File: src/rtl/sr_command_generator_pkg.sv
// Shared types for the SR latch command generator: FSM states, pending-slot
// encodings and small elaboration-time helpers.
package sr_command_generator_pkg;

    typedef enum logic [1:0] {
        ST_IDLE    = 2'd0,
        ST_PULSE_S = 2'd1,
        ST_PULSE_R = 2'd2,
        ST_GAP     = 2'd3
    } state_t;

    typedef enum logic [1:0] {
        PEND_NONE = 2'd0,
        PEND_SET  = 2'd1,
        PEND_RST  = 2'd2
    } pend_t;

    function automatic int max_int(input int a, input int b);
        return (a > b) ? a : b;
    endfunction

    function automatic state_t pulse_state(input pend_t p);
        return (p == PEND_RST) ? ST_PULSE_R : ST_PULSE_S;
    endfunction

endpackage

File: src/rtl/sr_command_generator_if.sv
// Button inputs and latch-drive outputs of the command generator, plus the
// FSM state for observation.
interface sr_command_generator_if;
    import sr_command_generator_pkg::*;

    logic   set_btn;
    logic   reset_btn;
    logic   S;
    logic   R;
    logic   busy;
    logic   conflict;
    state_t state_dbg;

    modport master (
        output set_btn, reset_btn,
        input  S, R, busy, conflict, state_dbg
    );

    modport slave (
        input  set_btn, reset_btn,
        output S, R, busy, conflict, state_dbg
    );

endinterface

File: src/rtl/sr_command_generator_button_debouncer.sv
// Two-flop synchroniser followed by a run-length debouncer: the level only
// follows the input after DEBOUNCE_CYCLES consecutive differing samples.
module button_debouncer #(
    parameter int DEBOUNCE_CYCLES = 4
) (
    input  logic clk,
    input  logic rst_n,
    input  logic btn_raw,
    output logic btn_level
);

    localparam int CW = $clog2(DEBOUNCE_CYCLES + 1);

    logic          sync1_q, sync1_d;
    logic          sync2_q, sync2_d;
    logic          level_q, level_d;
    logic [CW-1:0] cnt_q, cnt_d;

    always_comb begin
        sync1_d = btn_raw;
        sync2_d = sync1_q;
        level_d = level_q;
        cnt_d   = '0;
        // Any sample agreeing with the current level restarts the run.
        if (sync2_q != level_q) begin
            if (cnt_q == CW'(DEBOUNCE_CYCLES - 1)) begin
                level_d = ~level_q;
            end else begin
                cnt_d = cnt_q + CW'(1);
            end
        end
    end

    always_ff @(posedge clk or negedge rst_n) begin
        if (!rst_n) begin
            sync1_q <= 1'b0;
            sync2_q <= 1'b0;
            level_q <= 1'b0;
            cnt_q   <= '0;
        end else begin
            sync1_q <= sync1_d;
            sync2_q <= sync2_d;
            level_q <= level_d;
            cnt_q   <= cnt_d;
        end
    end

    assign btn_level = level_q;

endmodule

File: src/rtl/sr_command_generator.sv
// Turns debounced set/reset presses into fixed-width, non-overlapping S/R
// pulses for an SR latch, with a single last-press-wins pending slot.
module sr_command_generator
    import sr_command_generator_pkg::*;
#(
    parameter int DEBOUNCE_CYCLES = 4,
    parameter int PULSE_CYCLES    = 3,
    parameter int GAP_CYCLES      = 2
) (
    input logic                   clk,
    input logic                   rst_n,
    sr_command_generator_if.slave bus
);

    localparam int CNT_W = $clog2(max_int(PULSE_CYCLES, GAP_CYCLES) + 1);

    logic             set_level, rst_level;
    logic             set_prev_q, set_prev_d;
    logic             rst_prev_q, rst_prev_d;
    logic             req_s_q, req_s_d;
    logic             req_r_q, req_r_d;
    state_t           state_q, state_d;
    pend_t            pend_q, pend_d;
    pend_t            new_req;
    logic [CNT_W-1:0] cnt_q, cnt_d;
    logic             s_q, s_d;
    logic             r_q, r_d;
    logic             busy_q, busy_d;
    logic             conflict_q, conflict_d;

    button_debouncer #(.DEBOUNCE_CYCLES(DEBOUNCE_CYCLES)) u_set_db (
        .clk       (clk),
        .rst_n     (rst_n),
        .btn_raw   (bus.set_btn),
        .btn_level (set_level)
    );

    button_debouncer #(.DEBOUNCE_CYCLES(DEBOUNCE_CYCLES)) u_rst_db (
        .clk       (clk),
        .rst_n     (rst_n),
        .btn_raw   (bus.reset_btn),
        .btn_level (rst_level)
    );

    always_comb begin
        set_prev_d = set_level;
        rst_prev_d = rst_level;
        req_s_d    = set_level & ~set_prev_q;
        req_r_d    = rst_level & ~rst_prev_q;
    end

    always_comb begin
        state_d    = state_q;
        cnt_d      = cnt_q;
        pend_d     = pend_q;
        conflict_d = req_s_q & req_r_q;
        new_req    = PEND_NONE;
        // Simultaneous requests cancel each other and leave the slot alone.
        if (req_s_q && !req_r_q) begin
            new_req = PEND_SET;
        end else if (req_r_q && !req_s_q) begin
            new_req = PEND_RST;
        end

        case (state_q)
            ST_IDLE: begin
                cnt_d = '0;
                if (pend_q != PEND_NONE) begin
                    state_d = pulse_state(pend_q);
                    pend_d  = new_req;
                end else if (new_req != PEND_NONE) begin
                    state_d = pulse_state(new_req);
                end
            end
            ST_PULSE_S, ST_PULSE_R: begin
                if (new_req != PEND_NONE) begin
                    pend_d = new_req;
                end
                if (cnt_q == CNT_W'(PULSE_CYCLES - 1)) begin
                    state_d = ST_GAP;
                    cnt_d   = '0;
                end else begin
                    cnt_d = cnt_q + CNT_W'(1);
                end
            end
            ST_GAP: begin
                if (new_req != PEND_NONE) begin
                    pend_d = new_req;
                end
                if (cnt_q == CNT_W'(GAP_CYCLES - 1)) begin
                    cnt_d = '0;
                    // A request landing on this last gap cycle waits in the slot.
                    if (pend_q != PEND_NONE) begin
                        state_d = pulse_state(pend_q);
                        pend_d  = new_req;
                    end else begin
                        state_d = ST_IDLE;
                    end
                end else begin
                    cnt_d = cnt_q + CNT_W'(1);
                end
            end
            default: begin
                state_d = ST_IDLE;
            end
        endcase

        s_d    = (state_d == ST_PULSE_S);
        r_d    = (state_d == ST_PULSE_R);
        busy_d = (state_d != ST_IDLE);
    end

    always_ff @(posedge clk or negedge rst_n) begin
        if (!rst_n) begin
            set_prev_q <= 1'b0;
            rst_prev_q <= 1'b0;
            req_s_q    <= 1'b0;
            req_r_q    <= 1'b0;
            state_q    <= ST_IDLE;
            pend_q     <= PEND_NONE;
            cnt_q      <= '0;
            s_q        <= 1'b0;
            r_q        <= 1'b0;
            busy_q     <= 1'b0;
            conflict_q <= 1'b0;
        end else begin
            set_prev_q <= set_prev_d;
            rst_prev_q <= rst_prev_d;
            req_s_q    <= req_s_d;
            req_r_q    <= req_r_d;
            state_q    <= state_d;
            pend_q     <= pend_d;
            cnt_q      <= cnt_d;
            s_q        <= s_d;
            r_q        <= r_d;
            busy_q     <= busy_d;
            conflict_q <= conflict_d;
        end
    end

    assign bus.S         = s_q;
    assign bus.R         = r_q;
    assign bus.busy      = busy_q;
    assign bus.conflict  = conflict_q;
    assign bus.state_dbg = state_q;

endmodule

File: src/flat_wrapper.sv
// flat-port wrapper written by rule: the top's interface ports become plain ports
module sr_command_generator_flat import sr_command_generator_pkg::*;
#(
    parameter int DEBOUNCE_CYCLES = 4,
    parameter int PULSE_CYCLES    = 3,
    parameter int GAP_CYCLES      = 2
)
  (clk, rst_n, bus_set_btn, bus_reset_btn, bus_S, bus_R, bus_busy, bus_conflict, bus_state_dbg);
  sr_command_generator_if bus_i ();
  input logic clk;
  input logic rst_n;
  input wire logic [$bits(bus_i.set_btn)-1:0] bus_set_btn;
  input wire logic [$bits(bus_i.reset_btn)-1:0] bus_reset_btn;
  output wire logic [$bits(bus_i.S)-1:0] bus_S;
  output wire logic [$bits(bus_i.R)-1:0] bus_R;
  output wire logic [$bits(bus_i.busy)-1:0] bus_busy;
  output wire logic [$bits(bus_i.conflict)-1:0] bus_conflict;
  output wire logic [$bits(bus_i.state_dbg)-1:0] bus_state_dbg;
  assign bus_i.set_btn = bus_set_btn;
  assign bus_i.reset_btn = bus_reset_btn;
  assign bus_S = bus_i.S;
  assign bus_R = bus_i.R;
  assign bus_busy = bus_i.busy;
  assign bus_conflict = bus_i.conflict;
  assign bus_state_dbg = bus_i.state_dbg;
  sr_command_generator #(.DEBOUNCE_CYCLES(DEBOUNCE_CYCLES), .PULSE_CYCLES(PULSE_CYCLES), .GAP_CYCLES(GAP_CYCLES)) u_core (.clk(clk), .rst_n(rst_n), .bus(bus_i));
endmodule
File: config.mk
export PLATFORM = ihp-sg13g2
export DESIGN_NAME = sr_command_generator_flat
export DESIGN_NICKNAME = d
export VERILOG_FILES = /design/src/rtl/sr_command_generator_pkg.sv /design/src/rtl/sr_command_generator_if.sv /design/src/rtl/sr_command_generator_button_debouncer.sv /design/src/rtl/sr_command_generator.sv /design/src/flat_wrapper.sv
export SDC_FILE = /design/constraint.sdc
export NUM_CORES = 1
export LEC_CHECK = 0
export BUFFER_PORTS_ARGS = -buffer_cell sg13g2_buf_4
export CORE_ASPECT_RATIO = 0.9
export CORE_UTILIZATION = 29
export CTS_CLUSTER_SIZE = 7
export DETAILED_ROUTE_END_ITERATION = 7
export PLACE_DENSITY_LB_ADDON = 0.25
export SETUP_SLACK_MARGIN = 0.02
export SYNTH_ARGS = -nofsm -noshare
export SYNTH_HDL_FRONTEND = slang
export SYNTH_SLANG_ARGS = --single-unit
File: constraint.sdc
create_clock -name clk -period 1.2 [get_ports clk]
set_input_delay 0 -clock clk [delete_from_list [all_inputs] [get_ports clk]]
set_output_delay 0 -clock clk [all_outputs]
set_load 0.005 [all_outputs]
==> results.md, run 1 <==
* Switching part of the total power at 21.9%
* Slowest cell on the critical path: sg13g2_dfrbpq_1
* Clock insertion delay at the later pin of the skew report at about 0.19 ns
* Hold buffer count at CTS at 3
* All-Layer GR Usage at 2.77%
* Combinational share of power at 23.0%
* Number of max-cap violations at 0
* Wire length of the first global-routing pass at 3770 µm
* Signed area change from the synthesized netlist to the final layout at 16.5%
* Post-synthesis cell area at 0.00182 mm²
* Family of cells with the greatest summed delay on the critical path: compound AO/OA/AOI/OAI gates
* Via count normalized by instance count at 5.66
* Flop pwr share at 64.3%
* Number of tap instances at 0
* Flip-flop and latch count after synthesis at 26
* Worst EP required at 1.28 ns
* Power per standard cell area at approximately 1300 mW/mm²
* Area fraction in compound gates after synthesis at 6.38%
* FF/Latch Area at 0.00127 mm²
* Post-Syn Nets at 87
* Post-Route Skew at 0.00286 ns
* Root Buffer Master: sg13g2_buf_4
* Total of warnings raised by yosys at 1
* Slew Viols, Final at 0
* Worst setup EP type: register
* Highest attainable clock frequency at between 1 and 1.5 GHz
* Core ar. at about 0.0060 mm²
* Worst Slack Setup Final at 0.304 ns
* DRC violations left at 0
* Overall overflow remaining after global route at 0
* Worst voltage drop across the vdd grid at 0.0146 V
* Unrepaired setup endpoints after global routing: false
* Area of the die at 0.0131 mm²
* Max-fanout violation count at 0
* Simple-Gate Fraction of Synth Area at about 17%
* Initial DRC count at 47
* H-tree depth at 2
* Detailed placer's ending HPWL at 1610 µm
* Initial antenna violation count at 0
* Worst path bufs/invs at 1
* Slew margin rel. at 91.1%
* Count of vias placed by the detailed router at 606
* Leak pwr at between 200 and 250 nW
* Post-CTS sizing at 0
* Maximum number of pins on one net before global-route repair at 9
* Mux contribution to synthesized area at 1.99%
* Fraction of power consumed by the clock network at 12.7%
* Fraction of final layout cells with drive strength greater than 1 at 15.9%
* Final routed wire length divided by cell count at 20.9 µm
* Worst setup slack before clock tree synthesis at roughly 0.32 ns
* Arrival @ worst endpoint at 0.98 ns
* Gp weighted congestion at approximately 0.45
* Filler instances at just under 400
* Initial DRT Pass Iterations at 3
* Sort of element at the start of the critical path: register
* Crit Path Max Fanout at 6
* Buffer levels on the longest clock path at 2
* Worst-margin pin slew at 0.223 ns
* Antenna cells at 0
* Dominant combinational cell family by area after synthesis: simple AND/OR/NAND/NOR gates
* TritonCTS clock tree: done
* Area of combinational cells with multiple inputs at approximately 540 µm²
* Result of the run: finished, final reports clean
* Synthesized-area fraction occupied by xor and xnor cells at 3.99%
* Final Cycle Share at 74.7%
* Count of final setup violators at 0
* Number of primary I/O pins at 10
* Final Net Count at 111
* Site Rows at 19
* Cell breakdown of the critical path: buf_1 > o21ai_1 > a22oi_1 > and2_1
* Unique cell type count in the Yosys netlist at 19
* Register clock-pin slew on the reported worst setup and hold paths at around 0.050 ns
* Total wire length at 2240 µm
* CTS buffer count at 5
* Final hold violation count at 0
* Post-CTS setup buffer count at 0
* Vias in the first global route at 641
* Clock period minus final worst setup slack at between 0.8 and 0.9 ns
* Sinks on the clock net at 26
* Vertical die dimension at 110 µm
* Number of buffer cells added on primary ports at 9
* Switching power at 0.583 mW
* Width of the chip at 119 µm
* Routed Antenna Nets at 0
* Number of instances in the synthesized netlist at 83
* Part of the Yosys area used for sequential elements at between 60% and 70%
* Hold Crit Class: register to register
* Setup TNS Final at 0 ns
* Synth Area per Inst at 21.9 µm²
* Int Pwr at 2.08 mW
* WS Path Type: register to register
* Maximum single-stage delay on the critical path at 0.24 ns
* Initial core utilization at just over 30%
-- flip-flops by register name, summed over array words and instances (netlist names), 2 cells and up --
signal                 flops
u_core.bus.state_dbg       2
u_core.cnt_q               2
u_core.u_set_db.cnt_q      3
u_core.u_rst_db.cnt_q      3
u_core.pend_q              2
-- power by group through the flow --
stage	logic (mW)	clock network, mW	registers, mW
2_1_floorplan	0.393	0	1.73
3_3_place_gp	0.604	0	1.73
3_5_place_dp	0.611	0	1.74
4_1_cts	0.623	0.355	1.72
5_1_grt	0.698	0.393	1.74
6_report	0.613	0.340	1.71
-- per-layer routing --
layer / track usage, % / share of wire (%) / routed length (µm) / vias up
Metal5: 0 / 0 / 0 / -
Metal4: 0 / 1.4 / 31 / 0
Metal3: 4.62 / 45 / 1020 / 3
Metal2: 6.69 / 53 / 1190 / 260
Metal1: - / - / - / 343
-- stage by stage --
stage          instance area [µm²]  instances  util (%)  total power [mW]  hold WS [ns]
4_1_cts                       2120        107      35.5              2.70         0.198
2_1_floorplan                 1820         83         -              2.12        0.0322
3_3_place_gp                  1990         97      33.3              2.33        0.0924
3_5_place_dp                  1990         97      33.3              2.35        0.0923
6_report                      2120        107      35.5              2.67         0.193
5_1_grt                       2120        107      35.5              2.83         0.201
-- kinds of logic (layout without fill, tap and decap cells) --
kind of cell	count (synthesis)	count (layout)
AO/OA/AOI/OAI	12	12
XOR/XNOR	5	5
buffers and inverters	2	26
flip-flops	26	26
multiplexers	2	2
AND/OR/NAND/NOR	36	36
-- layout by cell type (no fill, tap or decap), types with 2 or more instances in the layout --
| master | n |
|---|---|
| sg13g2_dfrbpq_1 | 26 |
| sg13g2_nor2b_1 | 7 |
| sg13g2_o21ai_1 | 8 |
| sg13g2_and2_1 | 3 |
| sg13g2_inv_1 | 4 |
| sg13g2_a21oi_1 | 2 |
| sg13g2_nand2b_1 | 3 |
| sg13g2_buf_4 | 14 |
| sg13g2_mux2_1 | 2 |
| sg13g2_dlygate4sd3_1 | 3 |
| sg13g2_nor2_1 | 11 |
| sg13g2_nand2_1 | 7 |
| sg13g2_buf_1 | 5 |
| sg13g2_xnor2_1 | 4 |
-- cells in the mapped netlist --
cell	n	area share, %
sg13g2_a21oi_1	2	1.0
sg13g2_nor2b_2	1	0.70
sg13g2_a221oi_1	1	0.80
sg13g2_dfrbpq_1	26	70
sg13g2_nor3_1	1	0.50
sg13g2_xnor2_1	4	3.2
sg13g2_mux2_1	2	2.0
sg13g2_o21ai_1	8	4.0
sg13g2_inv_1	2	0.60
sg13g2_nand2_1	7	2.8
sg13g2_nand3_1	1	0.50
sg13g2_nor2b_1	7	3.5
sg13g2_nor2_1	11	4.4
sg13g2_nand2b_1	3	1.5
sg13g2_a22oi_1	1	0.60
sg13g2_and2_1	3	1.5
sg13g2_xor2_1	1	0.80
sg13g2_nand2b_2	1	0.80
sg13g2_nor3_2	1	0.90
-- final timing paths --
check	cells after the start	from	slack [ns]	to
setup / recovery	4	u_core.bus.state_dbg[0]	0.30	u_core.bus.R
hold / removal	0	u_core.u_set_db.sync1_q	0.19	u_core.u_set_db.sync2_q
setup reg to reg	4	u_core.bus.state_dbg[0]	0.30	u_core.bus.R
hold reg to reg	0	u_core.u_set_db.sync1_q	0.19	u_core.u_set_db.sync2_q
max in group asynchronous	3	rst_n	0.55	u_core.bus.R
min in group asynchronous	2	rst_n	0.36	u_core.u_rst_db.cnt_q[0]
-- layout make-up --
| type | count | share of cell area [%] |
|---|---|---|
| Sequential cell | 26 | 60.1 |
| Multi-Input combinational cell | 55 | 25.3 |
| Timing Repair Buffer | 17 | 10.2 |
| Clock buffer | 5 | 3.42 |
| Clock inverter | 2 | 0.514 |
| Inverter | 2 | 0.514 |
Note: power is estimated with default switching activity, not from simulation.
==> run 2: changes to the inputs <==
Clock period 1.2 ns to 0.8 ns, I/O delays scaled along.
==> run 2 against run 1 <==
The flow now finishes with violations (setup timing). Flip-flop and latch count did not move. Sequential power rose by 53%. Clock-buffer cell count did not move. Final cell count rose by 13%. Via count rose by 11%. Global-route usage rose by 0.20 points. Non-clock buffer count rose by 14. Wire length rose by 11%. Worst hold slack got worse by 0.066 ns. Core utilization rose by 1.8 points. Register-to-register slack got worse by 0.32 ns. Largest power group unchanged.
==> results.md, run 2 (synthesis results as in run 1) <==
* Count of vias placed by the detailed router at 670 (was 606)
* Signed area change from the synthesized netlist to the final layout at 22.4% (was 16.5%)
* Width of the chip at 119 µm (unchanged)
* Area of combinational cells with multiple inputs at 539 µm² (was 535 µm²)
* Worst setup EP type: register (unchanged)
* Initial DRT Pass Iterations at 4 (was 3)
* # placed instances at 104 (was 97)
* Family of cells with the greatest summed delay on the critical path: simple AND/OR/NAND/NOR gates (was compound AO/OA/AOI/OAI gates)
* Clock insertion delay at the later pin of the skew report at 0.20 ns (was 0.19 ns)
* Post-route worst hold slack at 0.127 ns (was 0.193 ns)
* Initial DRC count at 23 (was 47)
* Number of tap instances at 0 (unchanged)
* Post-Route Skew at 0.00538 ns (was 0.00286 ns)
* Area of the die at 0.0131 mm² (unchanged)
* Worst path bufs/invs at 0 (was 1)
* Slew margin rel. at 92.7% (was 91.1%)
* CTS buffer count at 5 (unchanged)
* Routed Antenna Nets at 0 (unchanged)
* Hold Crit Class: input pin to async pin (was register to register)
* DRC violations left at 0 (unchanged)
* Max-fanout violation count at 0 (unchanged)
* Final hold violation count at 0 (unchanged)
* Regs by FF count: u_core.u_rst_db.cnt_q: 3 flops, u_core.u_set_db.cnt_q: 3 flops (unchanged)
* Arrival @ worst endpoint at 0.89 ns (was 0.98 ns)
* Sort of element at the start of the critical path: register (unchanged)
* Count of final setup violators at 2 (was 0)
* Commonest non-fill, non-tap cell in the layout: sg13g2_dfrbpq_1 (unchanged)
* Root Buffer Master: sg13g2_buf_4 (unchanged)
* Reg2Reg Depth at 4 (unchanged)
* Final Power at 4.19 mW (was 2.67 mW)
* Util after Layout at 37.4% (was 35.5%)
* Number of max-cap violations at 0 (unchanged)
* Maximum single-stage delay on the critical path at 0.20 ns (was 0.24 ns)
* Vertical die dimension at 110 µm (unchanged)
* Number of primary I/O pins at 10 (unchanged)
* Gp weighted congestion at 0.453 (about the same)
* Register clock-pin slew on the reported worst setup and hold paths at 0.05 ns (about the same)
* WS Path Type: register to register (unchanged)
* Final Cycle Share at 102% (was 74.7%)
* Slowest cell on the critical path: sg13g2_dfrbpq_2 (was sg13g2_dfrbpq_1)
* Buffer levels on the longest clock path at 2 (unchanged)
* Via count normalized by instance count at 5.54 (was 5.66)
* Final Net Count at 125 (was 111)
* Filler instances at 379 (was 388)
* Initial core utilization at 30.5% (unchanged)
* Sinks on the clock net at 26 (unchanged)
* Initial antenna violation count at 0 (unchanged)
* Post-layout instance count excluding filler cells at 121 (was 107)
* Highest attainable clock frequency at 1.23 GHz (was 1.12 GHz)
* FF/Latch Area at 0.00128 mm² (was 0.00127 mm²)
* Worst EP required at 0.88 ns (was 1.28 ns)
* Failing checks: setup timing
* Leading cell types in the layout, fill and taps excluded: sg13g2_dfrbpq_1 (21), sg13g2_buf_1 (18), sg13g2_buf_4 (14) (was sg13g2_dfrbpq_1 (26), sg13g2_buf_4 (14), sg13g2_nor2_1 (11))
* Slew Viols, Final at 0 (unchanged)
* Antenna cells at 0 (unchanged)
* Number of cells on the critical path at 4 (unchanged)
* Clock period minus final worst setup slack at 0.816 ns (was 0.896 ns)
* H-tree depth at 2 (unchanged)
* Number of buffer cells added on primary ports at 9 (unchanged)
* Fraction of final layout cells with drive strength greater than 1 at 20.7% (was 15.9%)
* Maximum number of pins on one net before global-route repair at 9 (unchanged)
* TritonCTS clock tree: done (unchanged)
* Wire length of the first global-routing pass at 4060 µm (was 3770 µm)
* All-Layer GR Usage at 2.97% (was 2.77%)
* Leak pwr at 245 nW (was 250 nW)
* Overall overflow remaining after global route at 0 (unchanged)
* Core ar. at 0.00596 mm² (unchanged)
* Power per standard cell area at 1880 mW/mm² (was 1260 mW/mm²)
* Worst-margin pin slew at 0.182 ns (was 0.223 ns)
* Crit Path Max Fanout at 4 (was 6)
* Final routed wire length divided by cell count at 20.5 µm (was 20.9 µm)
* Vias in the first global route at 670 (was 641)
* Result of the run: finished, violations left (was finished, final reports clean)
* Site Rows at 19 (unchanged)
* Worst Slack Setup Final at -0.0158 ns (was 0.304 ns)
* Detailed placer's ending HPWL at 1720 µm (was 1610 µm)
* Unrepaired setup endpoints after global routing: true (was false)
* Total wire length at 2480 µm (was 2240 µm)
* Worst voltage drop across the vdd grid at 0.0102 V (was 0.0146 V)
* Cell breakdown of the critical path: nor2b_2 > o21ai_1 > nand3_1 > nand2b_1 (was buf_1 > o21ai_1 > a22oi_1 > and2_1)
* Setup TNS Final at -0.0295 ns (was 0 ns)
==> run 2: worst paths after layout <==
check | startpoint | end | slack [ns]
worst min-delay path | rst_n | u_core.req_s_q | 0.13
max in group asynchronous | rst_n | u_core.u_rst_db.cnt_q[2] | 0.60
worst max-delay path | u_core.req_r_q | u_core.bus.busy | -0.02
worst max register to register | u_core.req_r_q | u_core.bus.busy | -0.02
worst min register to register | u_core.u_set_db.sync1_q | u_core.u_set_db.sync2_q | 0.20
min in group clk | u_core.u_set_db.sync1_q | u_core.u_set_db.sync2_q | 0.20
==> run 2: per-stage QoR <==
step / cell area, µm² / worst slack [ns]
finish: 2230 / -0.0158
global route: 2230 / -0.0730
CTS: 2210 / -0.00639
detailed placement: 2040 / -0.0397
global placement: 2040 / -0.0151
floorplan: 1820 / 0.0244
==> run 2: report_power, final <==
| group | internal (mW) | switching (mW) |
|---|---|---|
| Sequential | 2.40 | 0.219 |
| Clock | 0.239 | 0.278 |
| Combinational | 0.611 | 0.445 |
==> run 2: worst reg2reg max path, stage by stage (launching register included) <==
cell,delay [ns]
sg13g2_dfrbpq_2,0.20
sg13g2_nor2b_2,0.09
sg13g2_o21ai_1,0.12
sg13g2_nand3_1,0.17
sg13g2_nand2b_1,0.11
==> run 2: area by class of cell <==
cell class / count / area share, %
inverters: 2 / 0.489
clock inverters: 2 / 0.489
clock buffers: 5 / 3.26
multi-input cells: 55 / 24.2
flip-flops and latches: 26 / 57.6
repair buffers: 31 / 14.0
==> run 2: per-layer routing <==
metal | wire [µm] | up-vias | GRT usage [%]
Metal5 | 0 | - | 0
Metal4 | 52 | 0 | 0
Metal3 | 1070 | 9 | 4.64
Metal2 | 1350 | 290 | 7.59
Metal1 | - | 371 | -
==> run 2: what timing repair did <==
item / 4_1_cts / 5_1_grt
pin swaps: 5 / 4
cloned: 0 / 0
gates resized for setup: 4 / 2
endpoints found under the setup margin: 7 / 7
hold endpoints to repair: 2 / 0
setup buffers: 6 / 2
hold buffers: 2 / 0
==> run 3: changes to the inputs <==
Settings changed: CORE_AREA set to 18 18 81 84, CORE_ASPECT_RATIO 0.9 to not set, CORE_UTILIZATION 29 to not set, DIE_AREA set to 0 0 99 102.
==> run 3 against run 2 <==
The run still ends with setup timing unresolved. Setup slack got worse by 0.038 ns. Worst hold slack improved by 0.077 ns. Die area decreased by 23%. Combinational power increased by 12%. Global-route usage increased by 0.65 points. Non-clock buffer count unchanged. Critical path depth increased by 1.
==> results.md, run 3 (synthesis results as in run 1) <==
* Vertical die dimension at 102 µm (was 110 µm)
* Site Rows at 17 (was 19)
* Leading cell types in the layout, fill and taps excluded: sg13g2_dfrbpq_1 (22), sg13g2_buf_1 (14), sg13g2_nor2_1 (11) (was sg13g2_dfrbpq_1 (21), sg13g2_buf_1 (18), sg13g2_buf_4 (14))
* Number of primary I/O pins at 10 (unchanged)
* Via count normalized by instance count at 5.82 (was 5.54)
* Commonest non-fill, non-tap cell in the layout: sg13g2_dfrbpq_1 (unchanged)
* Register clock-pin slew on the reported worst setup and hold paths at 0.07 ns (was 0.05 ns)
* Worst EP required at 0.88 ns (about the same)
* Worst Slack Setup Final at -0.0534 ns (was -0.0158 ns)
* Final Cycle Share at 107% (was 102%)
* WS Path Type: register to register (unchanged)
* Worst voltage drop across the vdd grid at 0.00957 V (was 0.0102 V)
* Initial DRC count at 52 (was 23)
* Sort of element at the start of the critical path: register (unchanged)
* CTS buffer count at 5 (unchanged)
* Overall overflow remaining after global route at 0 (unchanged)
* Area of the die at 0.0101 mm² (was 0.0131 mm²)
* Result of the run: finished, violations left (unchanged)
* Hold Crit Class: register to register (was input pin to async pin)
* # placed instances at 99 (was 104)
* Gp weighted congestion at 0.455 (was 0.453)
* Post-layout instance count excluding filler cells at 121 (unchanged)
* Worst setup slack before clock tree synthesis at -0.0239 ns (was -0.0397 ns)
* Width of the chip at 99 µm (was 119 µm)
* Initial DRT Pass Iterations at 4 (unchanged)
* Routed Antenna Nets at 0 (unchanged)
* Initial core utilization at 45.4% (was 30.5%)
* Failing checks: setup timing (unchanged)
* Clock insertion delay at the later pin of the skew report at 0.19 ns (was 0.20 ns)
* Highest attainable clock frequency at 1.17 GHz (was 1.23 GHz)
* Unrepaired setup endpoints after global routing: true (unchanged)
* Root Buffer Master: sg13g2_buf_2 (was sg13g2_buf_4)
* Signed area change from the synthesized netlist to the final layout at 22.3% (was 22.4%)
* Max-fanout violation count at 0 (unchanged)
* Crit Path Max Fanout at 6 (was 4)
* Number of tap instances at 0 (unchanged)
* All-Layer GR Usage at 3.62% (was 2.97%)
* Initial antenna violation count at 0 (unchanged)
* Number of buffer cells added on primary ports at 9 (unchanged)
* Arrival @ worst endpoint at 0.93 ns (was 0.89 ns)
* Core ar. at 0.00401 mm² (was 0.00596 mm²)
* Slew Viols, Final at 0 (unchanged)
* Count of final setup violators at 7 (was 2)
* Leak pwr at 128 nW (was 245 nW)
* Power per standard cell area at 1870 mW/mm² (was 1880 mW/mm²)
* H-tree depth at 2 (unchanged)
* Detailed placer's ending HPWL at 1570 µm (was 1720 µm)
* Buffer levels on the longest clock path at 2 (unchanged)
* Worst-margin pin slew at 0.187 ns (was 0.182 ns)
* Vias in the first global route at 656 (was 670)
* Number of max-cap violations at 0 (unchanged)
* Worst setup EP type: register (unchanged)
* Final Net Count at 125 (unchanged)
* Maximum number of pins on one net before global-route repair at 9 (unchanged)
* Post-Route Skew at 0.00343 ns (was 0.00538 ns)
* Regs by FF count: u_core.u_rst_db.cnt_q: 3 flops, u_core.u_set_db.cnt_q: 3 flops (unchanged)
* Fraction of final layout cells with drive strength greater than 1 at 24.0% (was 20.7%)
* Antenna cells at 0 (unchanged)
* Slew margin rel. at 92.6% (was 92.7%)
* Count of vias placed by the detailed router at 704 (was 670)
* DRC violations left at 0 (unchanged)
* Sinks on the clock net at 26 (unchanged)
* Clock period minus final worst setup slack at 0.853 ns (was 0.816 ns)
* Final routed wire length divided by cell count at 20.9 µm (was 20.5 µm)
* Wire length of the first global-routing pass at 3840 µm (was 4060 µm)
* Total wire length at 2530 µm (was 2480 µm)
* TritonCTS clock tree: done (unchanged)
* Final hold violation count at 0 (unchanged)
-- run 3: stage by stage --
step | instance area [µm²] | power, mW | hold slack [ns] | setup TNS [ns] | util (%)
final | 2230 | 4.17 | 0.204 | -0.114 | 55.5
after global routing | 2230 | 4.42 | 0.215 | -0.626 | 55.5
after CTS | 2160 | 4.01 | 0.00919 | 0 | 53.8
after detailed placement | 2000 | 3.53 | 0.0930 | -0.0267 | 50.0
after global placement | 2000 | 3.51 | 0.0917 | 0 | 50.0
after floorplan | 1820 | 3.18 | 0.0322 | 0 | -
-- run 3: worst max-delay path: stages (launching register included) --
cell	delay (ns)
sg13g2_dfrbpq_2	0.22
sg13g2_nor3_2	0.12
sg13g2_o21ai_1	0.07
sg13g2_a22oi_1	0.13
sg13g2_buf_1	0.10
sg13g2_and2_1	0.10
-- run 3: area by class of cell --
| cell class | count | area (µm²) |
|---|---|---|
| clock inverter | 2 | 10.9 |
| sequential | 26 | 1280 |
| timing repair buffer | 31 | 332 |
| clock buffer | 5 | 45.4 |
| fill | 200 | 1780 |
| inverter | 2 | 12.7 |
| multi-input combinational | 55 | 544 |
-- run 3: metal layers --
metal	vias up	global-route usage, %	routed length, µm
Metal5	-	0	0
Metal4	0	0	76
Metal3	15	5.43	994
Metal2	320	9.45	1460
Metal1	369	-	-
-- run 3: final timing paths --
kind                                         start                   endpoint  slack (ns)  depth (start not counted)
hold / removal             u_core.u_rst_db.sync1_q    u_core.u_rst_db.sync2_q        0.20                          0
setup / recovery           u_core.bus.state_dbg[0]               u_core.bus.R       -0.05                          5
max in group asynchronous                    rst_n               u_core.bus.S        0.17                          3
hold reg to reg            u_core.u_rst_db.sync1_q    u_core.u_rst_db.sync2_q        0.20                          0
setup reg to reg           u_core.bus.state_dbg[0]               u_core.bus.R       -0.05                          5
min in group asynchronous                    rst_n  u_core.u_rst_db.btn_level        0.38                          2
-- run 3: timing repair --
item,CTS,global route
endpoints found under the hold margin,2,5
hold buffers,2,1
pin swaps,2,5
resized for setup,4,6
setup endpoints to repair,7,10
setup buffers,8,4
-- run 3: report_power, final --
part | switching (mW) | total (mW) | internal (mW)
Combinational | 0.515 | 1.19 | 0.679
Clock | 0.246 | 0.379 | 0.133
Sequential | 0.212 | 2.60 | 2.38
